<file path="config.mk">
export PLATFORM = asap7
export DESIGN_NAME = tcdm_rr_arbiter
export DESIGN_NICKNAME = d
export VERILOG_FILES = /design/src/rtl/tcdm_rr_arbiter_pkg.sv /design/src/rtl/tcdm_rr_arbiter_id_fifo.sv /design/src/rtl/tcdm_rr_arbiter.sv
export SDC_FILE = /design/constraint.sdc
export NUM_CORES = 1
export LEC_CHECK = 0
export ABC_AREA = 1
export BUFFER_PORTS_ARGS = -buffer_cell BUFx3_ASAP7_75t_R
export CAP_MARGIN = 20
export CELL_PAD_IN_SITES_DETAIL_PLACEMENT = 0
export CELL_PAD_IN_SITES_GLOBAL_PLACEMENT = 2
export CORE_MARGIN = 1
export CORE_UTILIZATION = 19
export CORNER = BC
export CTS_BUF_LIST = BUFx4_ASAP7_75t_R BUFx8_ASAP7_75t_R
export DETAILED_ROUTE_END_ITERATION = 6
export PLACE_DENSITY_LB_ADDON = 0.08
export REMOVE_ABC_BUFFERS = 1
export SLEW_MARGIN = 10
export SYNTH_ARGS = -nofsm -noshare
export SYNTH_HDL_FRONTEND = slang
export SYNTH_SLANG_ARGS = --single-unit
</file>
<file path="constraint.sdc">
# times in ps, capacitances in fF
create_clock -name clk_i -period 390 [get_ports clk_i]
set_input_delay 19.5 -clock clk_i [delete_from_list [all_inputs] [get_ports clk_i]]
set_output_delay 19.5 -clock clk_i [all_outputs]
set_load 1 [all_outputs]
</file>
<file path="src/rtl/tcdm_rr_arbiter_pkg.sv">
// Shared types and the round-robin priority pick used by the TCDM arbiter.
package tcdm_arb_pkg;

    localparam int DEFAULT_NUM_MASTERS = 4;
    localparam int MAX_MASTERS         = 32;
    localparam int PICK_IDX_W          = 5;
    localparam int PICK_N_W            = 6;

    typedef logic [$clog2(DEFAULT_NUM_MASTERS)-1:0] idx_t;

    // Index of the first set bit in req[0..n-1], scanning upward from ptr and
    // wrapping modulo n. Scans high offsets first so the lowest offset wins.
    function automatic logic [PICK_IDX_W-1:0] rr_pick(
        input logic [MAX_MASTERS-1:0] req,
        input logic [PICK_N_W-1:0]    n,
        input logic [PICK_IDX_W-1:0]  ptr
    );
        logic [PICK_N_W-1:0]   sum;
        logic [PICK_IDX_W-1:0] pick;
        pick = '0;
        for (int k = MAX_MASTERS - 1; k >= 0; k--) begin
            if (PICK_N_W'(k) < n) begin
                sum = {1'b0, ptr} + PICK_N_W'(k);
                if (sum >= n) begin
                    sum = sum - n;
                end
                if (req[sum[PICK_IDX_W-1:0]]) begin
                    pick = sum[PICK_IDX_W-1:0];
                end
            end
        end
        return pick;
    endfunction

endpackage

</file>
<file path="src/rtl/tcdm_rr_arbiter_id_fifo.sv">
// Synchronous FIFO holding the master index of every outstanding read.
module tcdm_id_fifo #(
    parameter int DEPTH = 4,
    parameter int WIDTH = 2
) (
    input  logic             clk_i,
    input  logic             resetn_i,
    input  logic             push,
    input  logic [WIDTH-1:0] push_data,
    input  logic             pop,
    output logic             full,
    output logic             empty,
    output logic [WIDTH-1:0] head
);

    localparam int AW = (DEPTH > 1) ? $clog2(DEPTH) : 1;

    // Pointers carry one extra wrap bit so full and empty are distinguishable.
    logic [AW:0]      wr_ptr;
    logic [AW:0]      rd_ptr;
    logic [WIDTH-1:0] mem [2**AW];
    logic             do_push;
    logic             do_pop;

    assign empty   = (wr_ptr == rd_ptr);
    assign full    = ((wr_ptr - rd_ptr) == (AW+1)'(DEPTH));
    assign head    = mem[rd_ptr[AW-1:0]];
    assign do_push = push & ~full;
    assign do_pop  = pop & ~empty;

    always_ff @(posedge clk_i or negedge resetn_i) begin
        if (!resetn_i) begin
            wr_ptr <= '0;
            rd_ptr <= '0;
        end else begin
            if (do_push) begin
                wr_ptr <= wr_ptr + 1'b1;
            end
            if (do_pop) begin
                rd_ptr <= rd_ptr + 1'b1;
            end
        end
    end

    always_ff @(posedge clk_i) begin
        if (do_push) begin
            mem[wr_ptr[AW-1:0]] <= push_data;
        end
    end

endmodule

</file>
<file path="src/rtl/tcdm_rr_arbiter.sv">
// N-to-1 round-robin TCDM arbiter with in-order read response routing.
module tcdm_rr_arbiter
    import tcdm_arb_pkg::*;
#(
    parameter int NUM_MASTERS     = 4,
    parameter int ADDR_WIDTH      = 32,
    parameter int DATA_WIDTH      = 32,
    parameter int MAX_OUTSTANDING = 4
) (
    input  logic                                clk_i,
    input  logic                                resetn_i,
    input  logic [NUM_MASTERS-1:0]              m_req_i,
    output logic [NUM_MASTERS-1:0]              m_gnt_o,
    input  logic [NUM_MASTERS*ADDR_WIDTH-1:0]   m_addr_i,
    input  logic [NUM_MASTERS-1:0]              m_wen_i,
    input  logic [NUM_MASTERS*DATA_WIDTH-1:0]   m_data_i,
    input  logic [NUM_MASTERS*DATA_WIDTH/8-1:0] m_be_i,
    output logic [DATA_WIDTH-1:0]               m_r_data_o,
    output logic [NUM_MASTERS-1:0]              m_r_valid_o,
    input  logic [NUM_MASTERS-1:0]              m_r_ready_i,
    output logic                                s_req_o,
    input  logic                                s_gnt_i,
    output logic [ADDR_WIDTH-1:0]               s_addr_o,
    output logic                                s_wen_o,
    output logic [DATA_WIDTH-1:0]               s_data_o,
    output logic [DATA_WIDTH/8-1:0]             s_be_o,
    input  logic [DATA_WIDTH-1:0]               s_r_data_i,
    input  logic                                s_r_valid_i,
    output logic                                s_r_ready_o,
    output logic                                err_o
);

    localparam int IW = (NUM_MASTERS > 1) ? $clog2(NUM_MASTERS) : 1;
    localparam int BW = DATA_WIDTH / 8;

    logic [IW-1:0] rr_ptr;
    logic [IW-1:0] winner;
    logic [IW-1:0] head;
    logic          any_req;
    logic          can_issue;
    logic          req_hs;
    logic          push;
    logic          pop;
    logic          fifo_full;
    logic          fifo_empty;

    assign winner  = IW'(rr_pick(MAX_MASTERS'(m_req_i), PICK_N_W'(NUM_MASTERS),
                                 PICK_IDX_W'(rr_ptr)));
    assign any_req = |m_req_i;

    // Full blocks reads from registered status only; a same-cycle pop does not unblock.
    assign can_issue = ~fifo_full | m_wen_i[winner];
    assign s_req_o   = any_req & can_issue;

    always_comb begin
        s_addr_o = '0;
        s_wen_o  = 1'b0;
        s_data_o = '0;
        s_be_o   = '0;
        if (any_req) begin
            s_addr_o = m_addr_i[winner*ADDR_WIDTH +: ADDR_WIDTH];
            s_wen_o  = m_wen_i[winner];
            s_data_o = m_data_i[winner*DATA_WIDTH +: DATA_WIDTH];
            s_be_o   = m_be_i[winner*BW +: BW];
        end
    end

    // Valid/ready: a request transfers when s_req_o & s_gnt_i; a response when
    // s_r_valid_i & s_r_ready_o. Neither side may retract its offer on account of the other.
    assign req_hs  = s_req_o & s_gnt_i;
    assign m_gnt_o = req_hs ? (NUM_MASTERS'(1) << winner) : '0;
    assign push    = req_hs & ~m_wen_i[winner];
    assign pop     = s_r_valid_i & s_r_ready_o;

    always_ff @(posedge clk_i or negedge resetn_i) begin
        if (!resetn_i) begin
            rr_ptr <= '0;
        end else if (req_hs) begin
            rr_ptr <= (winner == IW'(NUM_MASTERS - 1)) ? '0 : winner + 1'b1;
        end
    end

    tcdm_id_fifo #(
        .DEPTH(MAX_OUTSTANDING),
        .WIDTH(IW)
    ) u_id_fifo (
        .clk_i    (clk_i),
        .resetn_i (resetn_i),
        .push     (push),
        .push_data(winner),
        .pop      (pop),
        .full     (fifo_full),
        .empty    (fifo_empty),
        .head     (head)
    );

    assign m_r_data_o  = s_r_data_i;
    assign m_r_valid_o = (s_r_valid_i & ~fifo_empty) ? (NUM_MASTERS'(1) << head) : '0;
    assign s_r_ready_o = m_r_ready_i[head] & ~fifo_empty;

    // A response with nothing outstanding is dropped and latched as an error.
    always_ff @(posedge clk_i or negedge resetn_i) begin
        if (!resetn_i) begin
            err_o <= 1'b0;
        end else if (s_r_valid_i & fifo_empty) begin
            err_o <= 1'b1;
        end
    end

endmodule
</file>
Word level (Yosys, flattened, before mapping)
Memories as Yosys holds them, arrays and structs flattened.
Index checks and enable logic that the tools add are counted.
- bits in registers: 9
- RAM bits: 8
- logic and storage cells: 77
- output and inout port bits: 112
- memories: 1
- reduce and logical (&&, ||, !) cells: 1
- muxes and demuxes: 29
- shift-type cells: 5
- bitwise logic cells: 13
- magnitude comparators: 10
- eq/ne operators: 3
- add/subtract/negate cells: 11
- memory list (name ; depth ; width ; read ports ; clocked after memory_dff ; write ports ; line ; RTL):
    u_id_fifo.mem ; 4 ; 2 ; 1 ; 0 ; 1 ; tcdm_rr_arbiter_id_fifo.sv:21 ; logic [WIDTH-1:0] mem [2**AW];
- operators with widths (cell ; count):
    128-bit by 8-bit variable part select with 32-bit output ; 2
    32-bit 2-to-1 mux ; 2
    5-bit by 6-bit less-than comparator with 1-bit output (second input constant) ; 4
    1-bit binary-select mux with 5-bit select ; 4
    5-bit 2-to-1 mux ; 4
    16-bit by 5-bit variable part select with 4-bit output ; 1
    4-bit 2-to-1 mux ; 3
    3-bit by 3-bit subtractor with 4-bit output (second input constant) ; 3
    2-bit 2-to-1 mux ; 5
    1-bit bitwise AND ; 9
    3-bit >= comparator (second input constant) ; 3
    1-bit 2-to-1 mux ; 9
    1-bit by 2-bit << shifter with 4-bit output (first input constant) ; 2
    2-bit by 2-bit adder with 3-bit output (second input constant) ; 2
    3-bit by 1-bit adder with 3-bit output (second input constant) ; 2
    2-bit by 3-bit less-than comparator with 1-bit output (second input constant) ; 2
    1-bit binary-select mux with 2-bit select ; 2
    4-bit OR reduction ; 1
    2-bit by 3-bit subtractor with 4-bit output (second input constant) ; 1
    2-bit by 1-bit adder with 3-bit output (second input constant) ; 1
    3-bit equality test ; 1
    3-bit equality test (second input constant) ; 1
    2-bit by 3-bit >= comparator with 1-bit output (second input constant) ; 1
    1-bit NOT ; 3
    other kinds (4) ; 4

Logic depth before layout (Yosys ltp)
Gate-level depths: netlist of the first run.
- depth after elaboration: 18
- depth in mapped cells: 16

Modules after synthesis
A second synthesis of the first run with hierarchy kept.
- cell total of the unflattened synthesis: 506
- area total of the unflattened synthesis: 56.935 um^2
- by module, submodules not included (module ; cells each ; instances ; area each (um^2)):
    tcdm_rr_arbiter ; 398 ; 1 ; 42.267
    tcdm_id_fifo ; 108 ; 1 ; 14.667

Least setup slack after synthesis of the first run
Ideal clock, no wire load.
- kind: register to output
- start point: register rr_ptr[0]
- end point: output port s_addr_o[10]
- cell stages (with the launch flop): 14
- buffers on the path: 3
- slack: 99.8 ps
- required time: 370.5 ps
- arrival time: 270.7 ps
- cell sequence: DFFASRHQNx1 > BUFx12f > INVx8 > NAND2x2 > AOI21x1 > NOR2x2 > AO21x1 > NAND2x1 > AOI21x1 > AND2x4 > BUFx3 > BUFx2 > AO22x1 > OA21x2
- cells in the longest elaborated chain, start to end: 11
- elaborated cells on any way between the ends: 29
- classes of those cells: add/sub: 7; order compare: 4; shift: 1; mux: 17
- ends and longest elaborated chain (element ; line ; RTL):
    from (decl) ; tcdm_rr_arbiter.sv:36 ; logic [IW-1:0] rr_ptr;
    from (signal assigned) ; tcdm_rr_arbiter.sv:79 ; rr_ptr <= (winner == IW'(NUM_MASTERS - 1)) ? '0 : winner + 1'b1;
    2-bit by 2-bit adder with 3-bit output ; tcdm_rr_arbiter_pkg.sv:23 ; sum = {1'b0, ptr} + PICK_N_W'(k);
    3-bit by 3-bit subtractor with 4-bit output or 3-bit >= comparator (tied branches) ; tcdm_rr_arbiter_pkg.sv:25, tcdm_rr_arbiter_pkg.sv:24 ;
    5-bit 2-to-1 mux ; tcdm_rr_arbiter_pkg.sv:24 ; if (sum >= n) begin
    1-bit binary-select mux with 5-bit select ; tcdm_rr_arbiter_pkg.sv:27 ; if (req[sum[PICK_IDX_W-1:0]]) begin
    1-bit 2-to-1 mux (not written as such) ; tcdm_rr_arbiter_pkg.sv:27 ;
    2-bit 2-to-1 mux (3 in series) ; tcdm_rr_arbiter_pkg.sv:27 ;
    2-bit 2-to-1 mux (*) ; tcdm_rr_arbiter_pkg.sv:27 ;
    128-bit by 8-bit variable part select with 32-bit output (*) ; tcdm_rr_arbiter.sv:61 ; s_addr_o = m_addr_i[winner*ADDR_WIDTH +: ADDR_WIDTH];
    32-bit 2-to-1 mux (*) ; tcdm_rr_arbiter.sv:60 ; if (any_req) begin
    to (decl) ; tcdm_rr_arbiter.sv:23 ; output logic [ADDR_WIDTH-1:0] s_addr_o,
Mark *: on every way between the ends. The rest lies on a longest branch, timed or not. The select of a mux whose other input is x is not followed.

Worst setup path in the final report of the first run
- start point: register rr_ptr[0]
- end point: output port s_data_o[24]
- cells in the longest elaborated chain, start to end: 11
- elaborated cells on any way between the ends: 29
- classes of those cells: add/sub: 7; order compare: 4; shift: 1; mux: 17
- ends and longest elaborated chain (element ; line ; RTL):
    2-bit by 2-bit adder with 3-bit output ; tcdm_rr_arbiter_pkg.sv:23 ;
    3-bit by 3-bit subtractor with 4-bit output or 3-bit >= comparator (tied branches) ; tcdm_rr_arbiter_pkg.sv:25, tcdm_rr_arbiter_pkg.sv:24 ;
    5-bit 2-to-1 mux ; tcdm_rr_arbiter_pkg.sv:24 ;
    1-bit binary-select mux with 5-bit select ; tcdm_rr_arbiter_pkg.sv:27 ;
    1-bit 2-to-1 mux (not written as such) ; tcdm_rr_arbiter_pkg.sv:27 ;
    2-bit 2-to-1 mux (3 in series) ; tcdm_rr_arbiter_pkg.sv:27 ;
    2-bit 2-to-1 mux (*) ; tcdm_rr_arbiter_pkg.sv:27 ;
    128-bit by 8-bit variable part select with 32-bit output (*) ; tcdm_rr_arbiter.sv:63 ; s_data_o = m_data_i[winner*DATA_WIDTH +: DATA_WIDTH];
    32-bit 2-to-1 mux (*) ; tcdm_rr_arbiter.sv:60 ;
    to (decl) ; tcdm_rr_arbiter.sv:25 ; output logic [DATA_WIDTH-1:0] s_data_o,
Marked as above.

==> results of run 1 <==
## kinds of logic after synthesis
kind of cell	after synthesis	share of synthesized area, %
compound gates	254	57.5
buf+inv	111	13.6
simple gates	80	15.5
flops	17	10.8
xor+xnor	8	2.50
other cells	1	0.0824
## cells in the mapped netlist
cell and count:
BUFx12f 1, NAND2x2 7, BUFx3 2, NAND3x1 6, AO21x1 9, AND2x4 2, XNOR2x1 1, INVx2 1
AOI221x1 1, INVx8 1, AND2x2 10, BUFx2 66, INVx4 1, OA21x2 69, NAND2x1 26, XNOR2x2 2
AO22x1 138, AND4x1 1, NOR3x1 1, NOR2x2 3, XOR2x1 2, DFFASRHQNx1 9, XOR2x2 3, AOI21x1 17
TIEHIx1 1, NOR2x1 24, INVx1 39, OAI21x1 18, OA22x2 2, DFFHQNx1 8
## flip-flops by register name, indices dropped and copies added (netlist names)
| register | cells |
|---|---|
| err_o | 1 |
| u_id_fifo.rd_ptr | 3 |
| u_id_fifo.wr_ptr | 3 |
| u_id_fifo.mem | 8 |
| rr_ptr | 2 |
## routing by layer
layer,up-vias,track usage (%),wire length [um]
M1,2337,-,-
M2,3013,15.7,830
M3,574,14.7,1010
M4,285,10.4,589
M5,38,8.72,509
M6,8,1.57,48
M7,-,0,0
## repair_timing
item,in CTS,in global routing
setup endpoints to repair,0,41
hold endpoints to repair,10,0
hold buffers,3,0
setup buffers,0,1
gates resized for setup,0,1
## worst max-delay path: cells and delay by family (launching register included)
family          cells  cell delay [ps]
flops               1               39
buf+inv             4               89
compound gates      5              102
simple gates        4               53
## stage by stage
step	worst slack [ps]	TNS, ps	hold WS [ps]	cell area [um2]	cells
6_report	21.9	0	0.739	85.6	916
5_1_grt	11.3	0	0.827	85.6	916
4_1_cts	22.7	0	0.293	85.5	915
3_5_place_dp	65.8	0	24.0	84.8	908
3_3_place_gp	69.1	0	24.0	84.8	908
2_1_floorplan	-2.15	-146	2.60	48.2	410
## final timing paths
| path | startpoint | end |
|---|---|---|
| worst max register to register | rr_ptr[0]$_DFFE_PN0P_ | u_id_fifo.wr_ptr[2]$_DFFE_PN0P_ |
| max in group asynchronous | resetn_i | rr_ptr[1]$_DFFE_PN0P_ |
| worst min-delay path | resetn_i | err_o$_DFFE_PN0P_ |
| worst max-delay path | rr_ptr[0]$_DFFE_PN0P_ | s_data_o[24] |
| worst min register to register | u_id_fifo.mem[2][0]$_DFFE_PP_ | u_id_fifo.mem[2][0]$_DFFE_PP_ |
| min in group clk_i | s_gnt_i | rr_ptr[1]$_DFFE_PN0P_ |
## area by class of cell
cell class / count / area (um2)
clock buffer: 4 / 0.408
multi-input combinational: 342 / 40.1
fill: 1417 / 189
timing repair buffer: 380 / 33.4
tie: 9 / 0.394
tap: 122 / 3.56
sequential: 17 / 5.74
inverter: 42 / 2.01
==> metrics.txt, run 1 <==
Root Buffer BUFx4; Core ar. 275 um2; Tcrit/Tclk final 94.4%; CTS tree built; I/O pin total 432; max_slew headroom 63.1%; DIE AREA 350 um2; clk sink count 17; commonest non-fill, non-tap cells in the layout BUFx3 (374), AO22x1 (138), OA21x2 (69), INVx1 (38), NAND2x1 (26); Final #Nets 1115; synth unique cells 30; top-area cell type share of the netlist area 34.1%; TritonRoute pass-1 iters 3; most common cell after layout, fill and taps aside BUFx3; clock latency on the worst-skew pair 38 ps; YS warnings 1; Data arrival, critical path 349 ps; Final setup viols 0; Site Rows 61; unrepaired setup endpoints after global routing no; crit path kind flip-flop to primary output; CP max stage delay 39 ps; worst r2r path cells 14; Post-Syn Instances 471; slowest cell on the critical path DFFASRHQNx1; routed len/inst 3.26 um; dpl hpwl 2.52 mm; crit path launch type flip-flop; Core Util, Final 31.1%; IO Port Bufs 367; Via Count 6255; Final Critical Period 368 ps; DR vias/cell 6.83; proportion of layout cells with a drive suffix above 1 61.2%; Reg clk slew, reported paths 15 ps; Synth area leader AO22x1; cell chain of the critical path BUFx3, NAND2x1, AOI21x1, NOR2x2, AO21x1, NAND2x1, AOI21x1, BUFx3, NOR2x2, BUFx6f, AO22x1, OA21x2, BUFx3; Total Wirelength 2.99 mm; largest net degree at the start of global routing 70; total track usage 9.89%; Mean Syn Cell Area 0.113 um2; Cell Area, Synth 53.1 um2; Syn-to-layout area delta 61.2%; Worst Skew 1.78 ps; status complete, no violations; Longest Clk Path Bufs 2; sequential fraction of the synthesis area 10.8%; Residual DRC 0; first-pass GRT wire length 4.09 mm; Die W 18.7 um; count of final max-slew check failures 0; Routed Antenna Nets 0; pin slew with the least headroom to its limit 118 ps; FMAX 2.72 GHz; vias in the first global route 6437; Worst Path Max Fanout 69; CTS buffer count 3; Worst Hold Class input port to async pin; H-tree depth 1; Synth Register Bits 17; Crit path top cell by count BUFx3; top cells by area, synth AO22x1 (34%), OA21x2 (13%), BUFx2 (9.1%), DFFASRHQNx1 (6.4%), DFFHQNx1 (4.4%); Worst R2R Setup Slack 84 ps; Max Cap Viol 0; final hold violation count 0; ant diodes 0; DR iter-0 viols 81; gpl congestion 0.608; Worst Setup End Kind primary output; Chip Height 18.7 um; Crit path required time 371 ps; Initial Utilization 19.3%; grt total ovfl 0
Power of run 1 is not shown: default switching activity piles up to over one toggle a cycle in this logic, so the estimate is an artifact.
==> run 2: changes to the inputs <==
- BUFFER_PORTS_ARGS: -buffer_cell BUFx3_ASAP7_75t_R -> -buffer_cell BUFx2_ASAP7_75t_R
==> run 2 against run 1 <==
Compared with the run above:
- wire length shrank 2.1%
- global-route usage shrank 0.29 points
- clock skew shrank 0.17 ps
- clock-buffer cell count is the same
- worst setup slack lost 3.1 ps
==> metrics.txt, run 2 (synthesis results as in run 1) <==
Chip Height 18.7 um (unchanged); count of final max-slew check failures 0 (unchanged); Tcrit/Tclk final 95.2% (+0.79 points); Via Count 6183 (-1.2%); Final setup viols 0 (unchanged); DR iter-0 viols 89 (+9.9%); proportion of layout cells with a drive suffix above 1 61.3% (+0.097 points); Worst R2R Setup Slack 84 ps (about the same); final hold violation count 0 (unchanged); reg-to-reg startpoint rr_ptr[0]$_DFFE_PN0P_; Initial Utilization 19.3% (unchanged); most common cell after layout, fill and taps aside BUFx2; commonest non-fill, non-tap cells in the layout BUFx2 (370), AO22x1 (138), OA21x2 (69), INVx1 (38), NAND2x1 (26); clock latency on the worst-skew pair 38 ps (about the same); CTS tree built; ant diodes 0 (unchanged); Final #Nets 1117 (+0.18%); Syn-to-layout area delta 51.3%; IO Port Bufs 367 (unchanged); Final Hold Slack 0.705 ps (-0.0335 ps); crit path kind flip-flop to primary output; Largest register FFs 8 (unchanged); Crit path required time 371 ps (about the same); Worst Skew 1.61 ps (-0.175 ps); worst r2r path cells 15 (+1); dpl hpwl 2.48 mm (-1.8%); Routed Antenna Nets 0 (unchanged); Residual DRC 0 (unchanged); Final Non-Filler Cells 918 (+0.22%); CTS buffer count 3 (unchanged); R2R Path End u_id_fifo.wr_ptr[2]$_DFFE_PN0P_; FMAX 2.69 GHz (-0.83%); total track usage 9.60% (-0.29 points); Longest Clk Path Bufs 2 (unchanged); unrepaired setup endpoints after global routing no; H-tree depth 1 (unchanged); Root Buffer BUFx4; max_slew headroom 68.2% (+5.1 points); Worst Setup End Kind primary output; I/O pin total 432 (unchanged); DIE AREA 350 um2 (unchanged); Core Util, Final 29.2% (-1.9 points); Final Critical Period 371 ps (+3.08 ps); Site Rows 61 (unchanged); gpl congestion 0.609 (+0.18%); TritonRoute pass-1 iters 4 (+1); Max Cap Viol 0 (unchanged); Worst Path Max Fanout 54 (-22%); routed len/inst 3.18 um (-2.3%); pin slew with the least headroom to its limit 102 ps (-16.4 ps); status complete, no violations; vias in the first global route 6316 (-1.9%); Reg clk slew, reported paths 15 ps (about the same); Die W 18.7 um (unchanged); largest net degree at the start of global routing 70 (unchanged); Cells after DPL 909 (+0.11%); Total Wirelength 2.92 mm (-2.1%); Worst Hold Class input port to async pin; crit path launch type flip-flop; Data arrival, critical path 352 ps (+3 ps); first-pass GRT wire length 3.98 mm (-2.7%); grt total ovfl 0 (unchanged); clk sink count 17 (unchanged); Core ar. 275 um2 (unchanged); DR vias/cell 6.74 (-1.4%)
[run 2: changes by cell type in the layout (fill, tap and decap cells not counted)]
cell | before | now
BUFx3 | 374 | 10
BUFx6f | 3 | 2
BUFx2 | 3 | 370
[run 2: layer usage]
| metal | vias to the layer above | track usage [%] | routed length (um) |
|---|---|---|---|
| M7 | - | 0 | 0 |
| M6 | 8 | 1.57 | 49 |
| M5 | 38 | 8.32 | 499 |
| M4 | 293 | 8.58 | 509 |
| M3 | 549 | 14.9 | 1010 |
| M2 | 2954 | 16.0 | 857 |
| M1 | 2341 | - | - |
[run 2: stage by stage]
| stage | cell area [um2] | setup TNS [ps] | worst slack (ps) |
|---|---|---|---|
| after floorplan | 48.2 | -146 | -2.15 |
| after global placement | 79.5 | 0 | 49.2 |
| after detailed placement | 79.5 | 0 | 46.9 |
| after CTS | 80.1 | 0 | 4.12 |
| after global routing | 80.4 | 0 | 2.59 |
| final | 80.4 | 0 | 18.8 |
[run 2: cell type report]
class                           count  area, um2
Inverter                           42       2.01
Clock buffer                        4      0.408
Fill cell                        1406        194
Tap cell                          122       3.56
Timing Repair Buffer              382       28.1
Multi-Input combinational cell    342       40.1
Tie cell                            9      0.394
Sequential cell                    17       5.74
[run 2: worst max-delay path: stages, from the launching register on]
cell	delay, ps
DFFASRHQNx1	40
BUFx3	28
INVx8	12
NAND2x2	13
NAND2x2	9
NAND2x2	12
NAND2x1	13
OAI21x1	15
NAND2x1	9
OAI21x1	35
NOR2x2	18
BUFx6f	22
AO22x1	31
OA21x2	17
BUFx2	14
[run 2: worst max-delay path by stage]
| stage | depth (start not counted) | slack (ps) | start | end |
|---|---|---|---|---|
| after CTS | 14 | 4 | rr_ptr[0]$_DFFE_PN0P_ | s_addr_o[19] |
| after floorplan | 9 | -2 | rr_ptr[0]$_DFFE_PN0P_ | s_addr_o[0] |
| final | 14 | 19 | rr_ptr[0]$_DFFE_PN0P_ | s_addr_o[2] |
| after global placement | 14 | 49 | rr_ptr[0]$_DFFE_PN0P_ | s_addr_o[2] |
| after global routing | 14 | 3 | rr_ptr[0]$_DFFE_PN0P_ | s_addr_o[13] |
| after detailed placement | 14 | 47 | rr_ptr[0]$_DFFE_PN0P_ | s_addr_o[8] |
[run 2: timing repair]
action,in CTS,in global routing
setup endpoints to repair,0,54
hold buffers,3,0
gates resized for setup,0,1
hold endpoints to repair,10,0
setup buffers,0,2
Power of run 2 is left out for the same reason.
==> run 3: changes to the inputs <==
- CTS_CLUSTER_DIAMETER: default -> 40
- SKIP_CTS_REPAIR_TIMING: default -> 1
- clock period: 390 -> 421 ps (I/O delays scaled with it)
==> run 3 against run 2 <==
Compared with the run above:
- worst hold slack improved by 2.0 ps
- final area rose by 0.13%
- via count rose by 1.5%
- worst setup slack lost 5.1 ps
- critical path depth shrank 1
- global-route usage barely moved
- register-to-register slack better by 34 ps
- final cell count rose by 0.11%
- utilization barely moved
==> metrics.txt, run 3 (synthesis results as in run 1) <==
TritonRoute pass-1 iters 4 (unchanged); clk sink count 17 (unchanged); vias in the first global route 6200 (-1.8%); Worst Setup End Kind primary output; worst r2r path cells 15 (unchanged); Core Util, Final 29.3% (+0.037 points); total track usage 9.60% (about the same); DR iter-0 viols 71 (-20%); Root Buffer BUFx4; CTS tree built; Die W 18.7 um (unchanged); Final Critical Period 407 ps; proportion of layout cells with a drive suffix above 1 62.2% (+0.93 points); Routed Antenna Nets 0 (unchanged); Worst Hold Class input port to async pin; grt total ovfl 0 (unchanged); setup TNS 0 ps (unchanged); reg-to-reg startpoint rr_ptr[0]$_DFFE_PN0P_; crit path launch type flip-flop; routed len/inst 3.19 um (+0.37%); most common cell after layout, fill and taps aside BUFx2; Crit path required time 400 ps (+29 ps); DIE AREA 350 um2 (unchanged); pin slew with the least headroom to its limit 164 ps (+61.9 ps); Residual DRC 0 (unchanged); Worst Skew 1.60 ps (-0.00966 ps); status complete, no violations; DR vias/cell 6.83 (+1.3%); Core ar. 275 um2 (unchanged); Via Count 6273 (+1.5%); Largest register FFs 8 (unchanged); final hold violation count 0 (unchanged); Longest Clk Path Bufs 2 (unchanged); Site Rows 61 (unchanged); dpl hpwl 2.42 mm (-2.2%); Chip Height 18.7 um (unchanged); I/O pin total 432 (unchanged); clock latency on the worst-skew pair 38 ps (about the same); Tcrit/Tclk final 96.7%; max_slew headroom 48.8% (-19 points); gpl congestion 0.606 (-0.48%); largest net degree at the start of global routing 71 (+1.4%); Reg clk slew, reported paths 15 ps (about the same); Worst setup startpoint rr_ptr[0]$_DFFE_PN0P_; Total Wirelength 2.94 mm (+0.48%); Max Cap Viol 0 (unchanged); Final setup viols 0 (unchanged); ant diodes 0 (unchanged); count of final max-slew check failures 0 (unchanged); Final #Nets 1118 (+0.090%); total of fill cells in the finished design 1409 (+0.21%); Data arrival, critical path 386 ps (+35 ps); CTS buffer count 3 (unchanged); Worst Path Max Fanout 68 (+26%); H-tree depth 1 (unchanged); FMAX 2.46 GHz; Initial Utilization 19.3% (unchanged); Seq. cell area 5.74 um2 (unchanged); first-pass GRT wire length 3.98 mm (about the same); Syn-to-layout area delta 51.5%; IO Port Bufs 367 (unchanged); commonest non-fill, non-tap cells in the layout BUFx2 (370), AO22x1 (131), OA21x2 (69), INVx1 (38), NAND2x1 (26); multi-input combinational cell area 40.2 um2 (+0.18%); crit path kind flip-flop to primary output
-- run 3: worst max-delay path, stage by stage (launching register included) --
cell and delay, ps:
DFFASRHQNx1 39, BUFx3 27, INVx8 14, NAND2x2 9, AOI21x1 15, NOR2x2 16, AO21x1 20, NAND2x1 10
AOI21x1 23, AND2x2 29, BUFx6f 17, AO22x1 46, OA21x2 18, BUFx2 14
-- run 3: layout make-up --
class | instances | share of cell area, %
inverter | 42 | 2.50
tap | 122 | 4.42
multi-input combinational | 342 | 49.9
tie | 9 | 0.489
clock buffer | 4 | 0.507
sequential | 17 | 7.14
timing repair buffer | 383 | 35.0
-- run 3: path summary, 6_finish.rpt --
| kind | endpoint | slack, ps |
|---|---|---|
| max | s_data_o[23] | 14 |
| min | err_o$_DFFE_PN0P_ | 3 |
| min in group clk_i | rr_ptr[1]$_DFFE_PN0P_ | 5 |
| min reg2reg | u_id_fifo.mem[2][0]$_DFFE_PP_ | 43 |
| max in group asynchronous | rr_ptr[0]$_DFFE_PN0P_ | 407 |
| max reg2reg | rr_ptr[1]$_DFFE_PN0P_ | 118 |
-- run 3: per-layer routing --
metal	up-vias	part of all wire (%)	global-route usage (%)	wire, um
M7	-	0	0	0
M1	2343	-	-	-
M5	38	17	8.47	506
M3	609	34	14.1	991
M4	303	19	9.38	550
M2	2972	29	16.1	839
M6	8	1.6	1.57	48
-- run 3: per-stage QoR --
step | instance area [um2] | setup slack, ps | hold WS, ps | std cells
after detailed placement | 79.0 | 67.0 | 25.9 | 904
after global placement | 79.0 | 66.6 | 25.9 | 904
final | 80.5 | 13.8 | 2.68 | 919
after CTS | 79.4 | 23.6 | -19.9 | 908
after global routing | 80.5 | -2.40 | 3.78 | 919
after floorplan | 48.2 | 27.3 | 4.15 | 410
Power of run 3 is left out for the same reason.
